## src/rtl/usb_tx_encoder.sv

```systemverilog
// ----------------------------------------------------------------------------
// usb_tx_encoder
//   Drives the USB line during transmission. It NRZI-encodes the serial data
//   bits: a 0 toggles the line between J and K, and a 1 holds it. After six
//   consecutive 1s it inserts a stuffed toggle. When the data ends it closes
//   the packet with the end-of-packet sequence: SE0, SE0, then J.
//
// Ports
//   clk        in   system clock, rising-edge active
//   n_rst      in   synchronous reset, active-high (1 = reset)
//   tx_start   in   packet request, sampled only in IDLE
//   serial_in  in   current data bit from the transmit shift register
//   new_bit    in   one-cycle bit-period strobe from the USB timer
//   EOD        in   end-of-data strobe from the timer byte counter
//   bit_sent   out  combinational: data bit consumed this cycle
//   Tim_rst    out  one-cycle timer clear (START state)
//   Tim_en     out  timer width-counter enable (all states but IDLE/START)
//   d_plus     out  registered D+ line drive
//   d_minus    out  registered D- line drive
//   tx_busy    out  high whenever not IDLE
//   tx_done    out  one-cycle pulse on return to IDLE after EOP
// ----------------------------------------------------------------------------
module usb_tx_encoder (
    input  logic clk,
    input  logic n_rst,
    input  logic tx_start,
    input  logic serial_in,
    input  logic new_bit,
    input  logic EOD,
    output logic bit_sent,
    output logic Tim_rst,
    output logic Tim_en,
    output logic d_plus,
    output logic d_minus,
    output logic tx_busy,
    output logic tx_done
);

    typedef enum logic [2:0] {
        IDLE, START, DATA, STUFF, SE0_1, SE0_2, EOP_J
    } state_t;

    state_t      state_q, state_d;
    logic        dp_q, dp_d;
    logic        dm_q, dm_d;
    logic [2:0]  ones_q, ones_d;
    logic        eod_q, eod_d;
    logic        done_q, done_d;

    always_ff @(posedge clk) begin
        if (n_rst) begin
            state_q <= IDLE;
            dp_q    <= 1'b1;
            dm_q    <= 1'b0;
            ones_q  <= 3'd0;
            eod_q   <= 1'b0;
            done_q  <= 1'b0;
        end else begin
            state_q <= state_d;
            dp_q    <= dp_d;
            dm_q    <= dm_d;
            ones_q  <= ones_d;
            eod_q   <= eod_d;
            done_q  <= done_d;
        end
    end

    always_comb begin
        state_d  = state_q;
        dp_d     = dp_q;
        dm_d     = dm_q;
        ones_d   = ones_q;
        eod_d    = eod_q;
        done_d   = 1'b0;
        bit_sent = 1'b0;

        // EOD is remembered until the next packet start, so an EOD strobe
        // landing mid-bit or during a stuffed bit is not lost.
        if (EOD && (state_q != IDLE) && (state_q != START))
            eod_d = 1'b1;

        case (state_q)
            IDLE: begin
                dp_d = 1'b1;
                dm_d = 1'b0;
                if (tx_start)
                    state_d = START;
            end
            START: begin
                dp_d    = 1'b1;
                dm_d    = 1'b0;
                ones_d  = 3'd0;
                eod_d   = 1'b0;
                state_d = DATA;
            end
            DATA: begin
                if (new_bit) begin
                    if (eod_q) begin
                        // The pending EOD takes this bit slot for the first SE0.
                        dp_d    = 1'b0;
                        dm_d    = 1'b0;
                        state_d = SE0_1;
                    end else begin
                        bit_sent = 1'b1;
                        if (!serial_in) begin
                            dp_d   = ~dp_q;
                            dm_d   = ~dm_q;
                            ones_d = 3'd0;
                        end else begin
                            ones_d = ones_q + 3'd1;
                            // This 1 is the sixth in a row, so the next slot is a stuffed bit.
                            if (ones_q == 3'd5)
                                state_d = STUFF;
                        end
                    end
                end
            end
            STUFF: begin
                if (new_bit) begin
                    dp_d    = ~dp_q;
                    dm_d    = ~dm_q;
                    ones_d  = 3'd0;
                    state_d = DATA;
                end
            end
            SE0_1: begin
                if (new_bit)
                    state_d = SE0_2;
            end
            SE0_2: begin
                if (new_bit) begin
                    dp_d    = 1'b1;
                    dm_d    = 1'b0;
                    state_d = EOP_J;
                end
            end
            EOP_J: begin
                if (new_bit) begin
                    state_d = IDLE;
                    done_d  = 1'b1;
                end
            end
            default: state_d = IDLE;
        endcase
    end

    assign Tim_rst = (state_q == START);
    assign Tim_en  = (state_q != IDLE) && (state_q != START);
    assign tx_busy = (state_q != IDLE);
    assign tx_done = done_q;
    assign d_plus  = dp_q;
    assign d_minus = dm_q;

endmodule

```

## config.mk

```make
export PLATFORM = ihp-sg13g2
export DESIGN_NAME = usb_tx_encoder
export DESIGN_NICKNAME = d
export VERILOG_FILES = /design/src/rtl/usb_tx_encoder.sv
export SDC_FILE = /design/constraint.sdc
export NUM_CORES = 1
export LEC_CHECK = 0
export ABC_CLOCK_PERIOD_IN_PS = 1200
export BUFFER_PORTS_ARGS = -buffer_cell sg13g2_buf_2
export CAP_MARGIN = 40
export CORE_AREA = 20 20 83 86
export DETAILED_ROUTE_END_ITERATION = 8
export DIE_AREA = 0 0 103 106
export PLACE_DENSITY = 0.58
export SLEW_MARGIN = 10
export SYNTH_ARGS = -nofsm -noshare
export SYNTH_HDL_FRONTEND = slang
export SYNTH_SLANG_ARGS = --single-unit
```

## constraint.sdc

```tcl
create_clock -name clk -period 1.2 [get_ports clk]
set_input_delay 0 -clock clk [delete_from_list [all_inputs] [get_ports clk]]
set_output_delay 0 -clock clk [all_outputs]
set_load 0.05 [all_outputs]
```

# Word level (Yosys, flattened, before mapping)
# Index checks and enable logic that the tools add are counted.
[totals]
ff_bits = 10
inputBits = 6
output_inout_bits = 7
wordCells = 71
[classes]
n_addsub = 1
eq_ne = 18
muxes = 30
bitwise_logic = 3
reduce_logical = 13
[ops]
columns = ["op", "n"]
rows = [
  ["$mux W3", 12],
  ["$pmux W3 S7", 1],
  ["$mux W1", 14],
  ["$ne A2 B2 Y1 const B", 7],
  ["$eq A3 B3 Y1 const B", 4],
  ["$ne A3 B3 Y1 const B", 3],
  ["$pmux W3 S3", 1],
  ["$pmux W1 S4", 2],
  ["$reduce_and A8 Y1", 1],
  ["$eq A3 B2 Y1 const B", 2],
  ["$reduce_bool A3 Y1", 2],
  ["$reduce_or A2 Y1", 3],
  ["$reduce_and A5 Y1", 1],
  ["$reduce_and A4 Y1", 1],
  ["$reduce_bool A4 Y1", 1],
  ["$add A3 B1 Y3 const B", 1],
  ["$eq A3 B1 Y1 const B", 1],
  ["$logic_and A1 B1 Y1", 3],
  ["$logic_not A3 Y1", 1],
  ["$ne A3 B1 Y1 const B", 1],
  ["$not A1 Y1", 3],
]

# Logic depth before layout (Yosys ltp)
# Gate-level depths: netlist of the first run.
[depth]
depth_word = 6
mapped_depth = 5
depth_no_buf = 4

# Least setup slack after synthesis of the first run
# Ideal clock, no wire load.
[synth_timing]
path_kind = "reg2reg"
from = "register state_q[1]"
to = "register ones_q[1]"
setup_ns = 0.126
t_arrival_ns = 0.759
required_ns = 1.074
slack_ns = 0.315
path_stages_with_launch = 6
n_path_buf = 1
period_less_slack_ns = 0.885
path_cell_list = "dfrbpq_1 buf_8 nand2b_2 a221oi_1 a21o_1 a21oi_1"
[synth_via]
elab_chain_len = 3
elab_cells_between_ends = 9
classes_between = "6 x eq/ne; 1 x mux; 2 x reduce/logical"
[synth_rtl]
columns = ["element", "line_no", "text"]
rows = [
  ["start: declaration", "43", "state_t state_q, state_d;"],
  ["start signal: assignment", "59", "state_q <= state_d;"],
  ["$eq A3 B2 Y1 / $eq A3 B1 Y1 (equally long branches)", "82", "case (state_q)"],
  ["$ne A2 B2 Y1 (no source line) / $reduce_bool A3 Y1 (equally long branches)", "--", ""],
  ["$reduce_and A4 Y1 (no source line)", "--", ""],
  ["end signal: assignment", "62", "ones_q <= ones_d;"],
  ["end: declaration", "46", "logic [2:0] ones_q, ones_d;"],
]
# Parallel ways exist; a longest one is shown, timed or not.
# A chain may end at the register's enable or synchronous reset.

# Worst setup path after layout of the first run
[layout_timing]
from = "register state_q[0]"
to = "register ones_q[0]"
# Same word-level chain as after synthesis.

==> results of run 1 <==
[metrics by stage]
step / cells / setup slack [ps] / cell area (µm²) / utilization (%) / power (mW)
after CTS: 112 / 141.7 / 1404 / 37.21 / 1.173
after floorplan: 95 / 315.4 / 1270 / - / 0.9563
after detailed placement: 108 / 163.9 / 1361 / 36.06 / 1.046
after global placement: 108 / 166.4 / 1361 / 36.06 / 1.040
final: 112 / 145.0 / 1404 / 37.21 / 1.160
after global routing: 112 / 13.51 / 1404 / 37.21 / 1.236
[logic make-up (layout without fill, tap and decap cells)]
family | count (synthesis) | in the layout | synth area share [%]
AO/OA/AOI/OAI | 22 | 22 | 19.27
buffers and inverters | 13 | 30 | 8.585
flip-flops | 10 | 10 | 40.66
multiplexers | 1 | 1 | 1.506
other | 1 | 10 | 0.6024
AND/OR/NAND/NOR | 39 | 39 | 29.37
[registers in the layout (all words and copies together), names as in the netlist]
signal / count
ones_q: 3
eod_q: 1
d_plus: 1
tx_done: 1
d_minus: 1
state_q: 3
[area by class of cell]
cell class,instances,area (µm²)
fillers,257,2370
flip-flops and latches,10,489.9
repair buffers,18,161.5
clock buffers,3,27.22
inverters,9,48.99
tie cells,10,72.58
multi-input cells,62,604.2
[cell usage in the layout, fill, tap and decap left out, types with 3 or more instances in the layout]
cell type  netlist  final
buf_1            1      5
nand3b_1         3      3
a221oi_1         3      3
dfrbpq_1        10     10
inv_1            9      9
a21oi_1         11     11
tiehi            1     10
nand2_1          7      7
nand2b_1         3      3
o21ai_1          3      3
buf_2            1     15
nand3_1          4      4
nor2_1           7      7
a21o_1           4      4
nor2b_1          5      5
nor3_1           3      3
[power breakdown]
group	internal, mW	switching [mW]
Combinational	0.175	0.306
Clock	0.0499	0.0725
Sequential	0.512	0.0435
[final timing paths]
| path | startpoint | end | slack, ps | depth (start not counted) |
|---|---|---|---|---|
| worst max-delay path | state_q[0] | ones_q[0] | 140 | 4 |
| worst min-delay path | EOD | eod_q | 30 | 3 |
| worst max register to register | state_q[0] | ones_q[0] | 140 | 4 |
| worst min register to register | d_minus | d_minus | 340 | 2 |
[metal layers]
metal	track usage [%]	wire length [µm]
Metal4	0	52
Metal5	0	0
Metal2	8.920	1240
Metal3	4.970	970
[critical path, delay by kind of cell (launching register included)]
kind	cells	cell delay (ps)
compound gates	2	430
flops	1	240
simple gates	1	150
buf+inv	1	100
[synthesized netlist by cell type, types with 4 or more instances]
cell and count:
a21o_1 4, a21oi_1 11, dfrbpq_1 10, inv_1 9
nand2_1 7, nand3_1 4, nor2_1 7, nor2b_1 5
[timing repair]
item                                   in CTS  in global routing
hold buffers                                1                  0
setup buffers                               0                  0
endpoints found under the hold margin       4                  0
==> impl_metrics.env, run 1 <==
export IMPL_clock_fmax_mhz=947.8
export IMPL_grt_ovfl_total=0
export IMPL_nets=120
export IMPL_antenna_cells=0
export IMPL_synth_distinct_cells=26
export IMPL_hold_class="in -> reg"
export IMPL_initial_core_util_pct=31.92
export IMPL_ys_ff_latch=10
export IMPL_gp_congestion=0.4965
export IMPL_whs_ps=26.85
export IMPL_pin_count=13
export IMPL_synth_area_leaders="dfrbpq_1 41%, a21oi_1 8.3%, nand2_1 4.2%"
export IMPL_powerDensity_nw_per_um2=825.7
export IMPL_worstSetupPathType="reg -> reg"
export IMPL_taps=0
export IMPL_yosysTopAreaCell="dfrbpq_1"
export IMPL_rsz0062_at_grt="no"
export IMPL_finalHoldViolCount=0
export IMPL_syn_inst=86
export IMPL_cts_tree="done"
export IMPL_die_area_um2=10920
export IMPL_grt_first_pass_wirelength_um=3924
export IMPL_max_cap_violations=0
export IMPL_cts_buffers=3
export IMPL_finalMaxSlewViolations=0
export IMPL_period_share_pct=87.92
export IMPL_worstPathCellList="inv_1, a221oi_1, nand3b_1, a21oi_1"
export IMPL_peakVddDrop_v=0.003655
export IMPL_required_ps=1240
export IMPL_path_max_fanout=6
export IMPL_crit_arrival_ps=1090
export IMPL_path_clk_slew_ps=60
export IMPL_ys_seq_area_share_pct=40.66
export IMPL_cpPeakStageDelay_ps=340
export IMPL_finalSetupTns_ps=0
export IMPL_avgSynthCellArea_um2=14.01
export IMPL_dr_pass1_iters=4
export IMPL_p_leak_nw=149.4
export IMPL_drt_iter0_markers=55
export IMPL_setup_viol=0
export IMPL_insertion_delay_ps=160
export IMPL_first_global_vias=667
export IMPL_die_y_um=106
export IMPL_vias_per_cell=5.652
export IMPL_track_usage_pct=3.323
export IMPL_clock_path_buffers=2
export IMPL_min_period_ps=1055
export IMPL_finalClockSkew_ps=6.588
export IMPL_synthFlopType="dfrbpq_1"
export IMPL_hpwl_um=1823
export IMPL_worst_setup_path_end_kind="flip-flop"
export IMPL_grt_antenna_before_repair=0
export IMPL_tightest_slew_ps=358.9
export IMPL_drv_fanout=0
export IMPL_netlist_area_leader_share_pct=40.66
export IMPL_cts_root_buf="buf_2"
export IMPL_cts_resized=0
export IMPL_maxSlewHeadroom_pct=85.69
export IMPL_synth_warnings=1
export IMPL_cts_sinks=10
export IMPL_status="finished, final reports clean"
export IMPL_wire_per_inst_um=20.21
export IMPL_cts_max_level=1
export IMPL_slowest_stage="a221oi_1"
export IMPL_grt_max_degree=9
export IMPL_rows=16
export IMPL_port_buffers=12
export IMPL_drcViolationCount=0
export IMPL_die_x_um=103
export IMPL_drive_above_1_share_pct=14.29
export IMPL_vias=633
export IMPL_area_growth_pct=16.57
export IMPL_core_um2=3774
export IMPL_routed_wl_um=2263
export IMPL_netlist_area_um2=1205
export IMPL_crit_path_start_kind="flip-flop"
export IMPL_ant_nets=0
(Power assumes the default switching activity.)
==> inputs of run 2 (changes only) <==
--- a/config.mk
+++ b/config.mk
@@ -9,6 +9,7 @@
 export BUFFER_PORTS_ARGS = -buffer_cell sg13g2_buf_2
 export CAP_MARGIN = 40
 export CORE_AREA = 20 20 83 86
+export CTS_BUF_LIST = sg13g2_buf_16
 export DETAILED_ROUTE_END_ITERATION = 8
 export DIE_AREA = 0 0 103 106
 export PLACE_DENSITY = 0.58
==> constraint.sdc (replaced) <==
create_clock -name clk -period 1.2 [get_ports clk]
set_input_delay 0.18 -clock clk [delete_from_list [all_inputs] [get_ports clk]]
set_output_delay 0.18 -clock clk [all_outputs]
set_load 0.05 [all_outputs]
==> impl_metrics.env, run 2 (synthesized netlist as in run 1, its figures left out) <==
export IMPL_setup_viol=0
export IMPL_drcViolationCount=0
export IMPL_grt_antenna_before_repair=0
export IMPL_worstSetupPathType="reg -> out"
export IMPL_clock_fmax_mhz=945.2
export IMPL_track_usage_pct=3.198
export IMPL_taps=0
export IMPL_dr_pass1_iters=4
export IMPL_dpl_cell_count=108
export IMPL_metal2_length_um=1271
export IMPL_tightest_slew_ps=149.4
export IMPL_setup_ws_ps=142.0
export IMPL_routed_wl_um=2268
export IMPL_antenna_cells=0
export IMPL_clock_path_buffers=2
export IMPL_whs_ps=219.5
export IMPL_p_int_mw=1.069
export IMPL_min_path_cells=2
export IMPL_die_area_um2=10920
export IMPL_first_global_vias=621
export IMPL_status="finished, final reports clean"
export IMPL_highest_layer="Metal4"
export IMPL_path_clk_slew_ps=20
export IMPL_cts_sinks=10
export IMPL_pin_count=13
export IMPL_finalHoldViolCount=0
export IMPL_power_frac_seq_pct=37.0
export IMPL_period_share_pct=88.16
export IMPL_vias_per_cell=5.634
export IMPL_layout_cells_non_filler=112
export IMPL_drive_above_1_share_pct=16.07
export IMPL_min_period_ps=1058
export IMPL_final_common_cell="buf_2"
export IMPL_path_max_fanout=8
export IMPL_final_cell_mix="13 x buf_2, 11 x a21oi_1, 10 x dfrbpq_1, 10 x tiehi, 9 x inv_1"
export IMPL_wl_metal4_um=28
export IMPL_grt_max_degree=9
export IMPL_peakVddDrop_v=0.004372
export IMPL_hpwl_um=1823
export IMPL_crit_path_start_kind="flip-flop"
export IMPL_finalSetupTns_ps=0
export IMPL_worst_setup_path_end_kind="output pin"
export IMPL_wire_per_inst_um=20.25
export IMPL_grt_first_pass_wirelength_um=3614
export IMPL_cts_tree="done"
export IMPL_switching_share_pct=30.14
export IMPL_core_um2=3774
export IMPL_ant_nets=0
export IMPL_rsz0062_at_grt="no"
export IMPL_die_y_um=106
export IMPL_powerDensity_nw_per_um2=1013
export IMPL_cts_hold_fix_buffers=0
export IMPL_pre_cts_slack_ps=111.8
export IMPL_port_buffers=12
export IMPL_p_leak_nw=145.7
export IMPL_metal3_length_um=968
export IMPL_grt_ovfl_total=0
export IMPL_finalMaxSlewViolations=0
export IMPL_power_switching_mw=0.4611
export IMPL_insertion_delay_ps=120
export IMPL_die_x_um=103
export IMPL_nets=120
export IMPL_cts_max_level=1
export IMPL_gp_congestion=0.4958
export IMPL_initial_core_util_pct=31.92
export IMPL_hold_class="in -> reg"
export IMPL_vias=631
export IMPL_r2r_cells=5
export IMPL_pwr_share_clk_pct=30.7
export IMPL_crit_arrival_ps=880
export IMPL_required_ps=1020
export IMPL_cts_root_buf="buf_16"
export IMPL_rows=16
export IMPL_finalClockSkew_ps=0.7481
export IMPL_maxSlewHeadroom_pct=94.04
export IMPL_cts_buffers=3
export IMPL_max_cap_violations=0
export IMPL_area_growth_pct=25.30
export IMPL_top_regs="ones_q (3), state_q (3)"
export IMPL_combPwrFrac_pct=32.3
export IMPL_drt_iter0_markers=51
export IMPL_drv_fanout=0
-- run 2: cell count changes in the layout (fill, tap and decap cells not counted), sizes merged --
cell,delta
buf,+1
dlygate4sd3,-1
-- run 2: path summary, 6_finish.rpt --
kind                            startpoint         end  slack, ps
worst min-delay path                 n_rst   ones_q[0]        220
worst max-delay path            state_q[1]    bit_sent        140
worst min register to register     d_minus     d_minus        320
worst max register to register  state_q[0]  state_q[0]        190
-- run 2: power by group through the flow --
stage | Sequential [mW] | Combinational, mW | Clock [mW]
finish | 0.566 | 0.494 | 0.470
global route | 0.573 | 0.545 | 0.494
CTS | 0.563 | 0.480 | 0.480
detailed placement | 0.566 | 0.478 | 0
global placement | 0.563 | 0.478 | 0
floorplan | 0.556 | 0.400 | 0
-- run 2: metal layers --
metal / up-vias / track usage (%)
Metal5: - / 0
Metal4: 0 / 0
Metal3: 10 / 4.641
Metal2: 273 / 8.782
Metal1: 348 / -
-- run 2: worst max-delay path, cell delays in order (launching register included) --
cell and delay [ps]:
dfrbpq_1 250, nor2b_2 190, nand2_1 90, nor2_1 70, buf_2 150
-- run 2: area by class of cell --
class	instances	area, µm²
tie cells	10	72.58
multi-input cells	62	607.8
inverters	9	48.99
flip-flops and latches	10	489.9
clock buffers	3	136.1
fillers	255	2264
repair buffers	18	154.2
-- run 2: repair_timing --
action                                  in CTS  in global routing
endpoints found under the setup margin       0                  4
setup buffers                                0                  1
gates resized for setup                      0                  1
-- run 2: stage by stage --
stage	utilization, %	total power [mW]	area (µm²)
finish	40.00	1.530	1510
global placement	36.06	1.041	1361
global route	40.00	1.612	1510
detailed placement	36.06	1.045	1361
floorplan	-	0.9563	1270
CTS	39.66	1.524	1497
==> inputs of run 3 (changes only) <==
--- a/config.mk
+++ b/config.mk
@@ -13,6 +13,7 @@
 export DETAILED_ROUTE_END_ITERATION = 8
 export DIE_AREA = 0 0 103 106
 export PLACE_DENSITY = 0.58
+export REMOVE_ABC_BUFFERS = 1
 export SLEW_MARGIN = 10
 export SYNTH_ARGS = -nofsm -noshare
 export SYNTH_HDL_FRONTEND = slang
==> impl_metrics.env, run 3 (synthesized netlist as in run 1, its figures left out) <==
export IMPL_drive_above_1_share_pct=14.55
export IMPL_setup_ws_ps=124.9
export IMPL_final_cell_mix="12 x buf_2, 11 x a21oi_1, 10 x dfrbpq_1, 10 x tiehi, 9 x inv_1"
export IMPL_dr_pass1_iters=4
export IMPL_routed_wl_um=2287
export IMPL_clock_fmax_mhz=930.2
export IMPL_design_area_um2=1490
export IMPL_initial_core_util_pct=31.92
export IMPL_die_y_um=106
export IMPL_cts_setup_buffers=0
export IMPL_finalSetupTns_ps=0
export IMPL_finalMaxSlewViolations=0
export IMPL_rsz0062_at_grt="no"
export IMPL_metal4_usage_pct=0
export IMPL_grt_first_pass_wirelength_um=3844
export IMPL_top_usage_layer="Metal2"
export IMPL_worstSetupPathType="reg -> out"
export IMPL_gr_usage_metal2_pct=8.736
export IMPL_grt_max_degree=9
export IMPL_clock_path_buffers=2
export IMPL_min_period_ps=1075
export IMPL_fill_cells=272
export IMPL_die_area_um2=10920
export IMPL_power_switching_mw=0.4647
export IMPL_port_buffers=12
export IMPL_hold_class="in -> reg"
export IMPL_drv_fanout=0
export IMPL_period_share_pct=89.59
export IMPL_top_regs="ones_q (3), state_q (3)"
export IMPL_track_usage_pct=3.314
export IMPL_cts_resized=0
export IMPL_pwr_share_clk_pct=30.9
export IMPL_crit_arrival_ps=900
export IMPL_setup_viol=0
export IMPL_final_common_cell="buf_2"
export IMPL_core_um2=3774
export IMPL_gp_congestion=0.5082
export IMPL_antenna_cells=0
export IMPL_ff_latch_area_um2=489.9
export IMPL_ant_nets=0
export IMPL_insertion_delay_ps=120
export IMPL_finalHoldViolCount=0
export IMPL_required_ps=1020
export IMPL_switching_share_pct=30.60
export IMPL_p_leak_nw=143.7
export IMPL_power_mw=1.519
export IMPL_vias_per_cell=5.600
export IMPL_worst_setup_path_end_kind="output pin"
export IMPL_area_growth_pct=23.64
export IMPL_peakVddDrop_v=0.008086
export IMPL_drcViolationCount=0
export IMPL_cts_hold_fix_buffers=0
export IMPL_die_x_um=103
export IMPL_grt_antenna_before_repair=0
export IMPL_pre_cts_slack_ps=165.3
export IMPL_combPwrFrac_pct=32.5
export IMPL_reg2reg_slack_ps=120
export IMPL_grt_ovfl_total=0
export IMPL_crit_path_start_kind="flip-flop"
export IMPL_gr_usage_metal3_pct=5.069
export IMPL_powerDensity_nw_per_um2=1019
export IMPL_taps=0
export IMPL_pin_count=13
export IMPL_cts_tree="done"
export IMPL_place_area_um2=1354
export IMPL_path_max_fanout=5
export IMPL_nets=118
export IMPL_cts_sinks=10
export IMPL_dpl_cell_count=107
export IMPL_whs_ps=216.7
export IMPL_drt_iter0_markers=79
export IMPL_multiInputGateArea_um2=604.2
export IMPL_fin_util_pct=39.47
export IMPL_cts_max_level=1
export IMPL_finalClockSkew_ps=0.7300
export IMPL_cts_root_buf="buf_16"
export IMPL_status="finished, final reports clean"
export IMPL_hpwl_um=1765
export IMPL_cts_buffers=3
export IMPL_power_frac_seq_pct=36.6
export IMPL_p_int_mw=1.054
export IMPL_tightest_slew_ps=369.1
export IMPL_rows=16
export IMPL_layout_cells_non_filler=110
export IMPL_max_cap_violations=0
export IMPL_maxSlewHeadroom_pct=85.28
export IMPL_wire_per_inst_um=20.79
export IMPL_path_clk_slew_ps=20
export IMPL_vias=616
export IMPL_first_global_vias=654
-- run 3: worst paths after layout --
check | to | cells after the start | startpoint
worst max-delay path | bit_sent | 4 | state_q[1]
worst min-delay path | state_q[2] | 2 | n_rst
worst max register to register | ones_q[1] | 4 | state_q[0]
worst min register to register | d_minus | 2 | d_minus
-- run 3: worst max-delay path, stage by stage (launching register included) --
cell	delay, ps
dfrbpq_1	220
nor2b_1	220
nand2_1	110
nor2_1	70
buf_2	150
-- run 3: final cells by class --
cell class,instances,area share [%]
tie,10,4.872
timing repair buffer,16,9.257
inverter,9,3.289
clock buffer,3,9.135
multi-input combinational,62,40.56
sequential,10,32.89
-- run 3: routing by layer --
layer / routed length, µm / up-vias
Metal1: - / 343
Metal2: 1272 / 267
Metal3: 993 / 6
Metal5: 0 / -
Metal4: 21 / 0
-- run 3: power groups by stage --
stage / Combinational, mW / Clock, mW / Sequential [mW]
3_3_place_gp: 0.482 / 0 / 0.558
4_1_cts: 0.493 / 0.476 / 0.555
3_5_place_dp: 0.486 / 0 / 0.558
5_1_grt: 0.537 / 0.494 / 0.560
6_report: 0.493 / 0.470 / 0.555
2_1_floorplan: 0.327 / 0 / 0.582
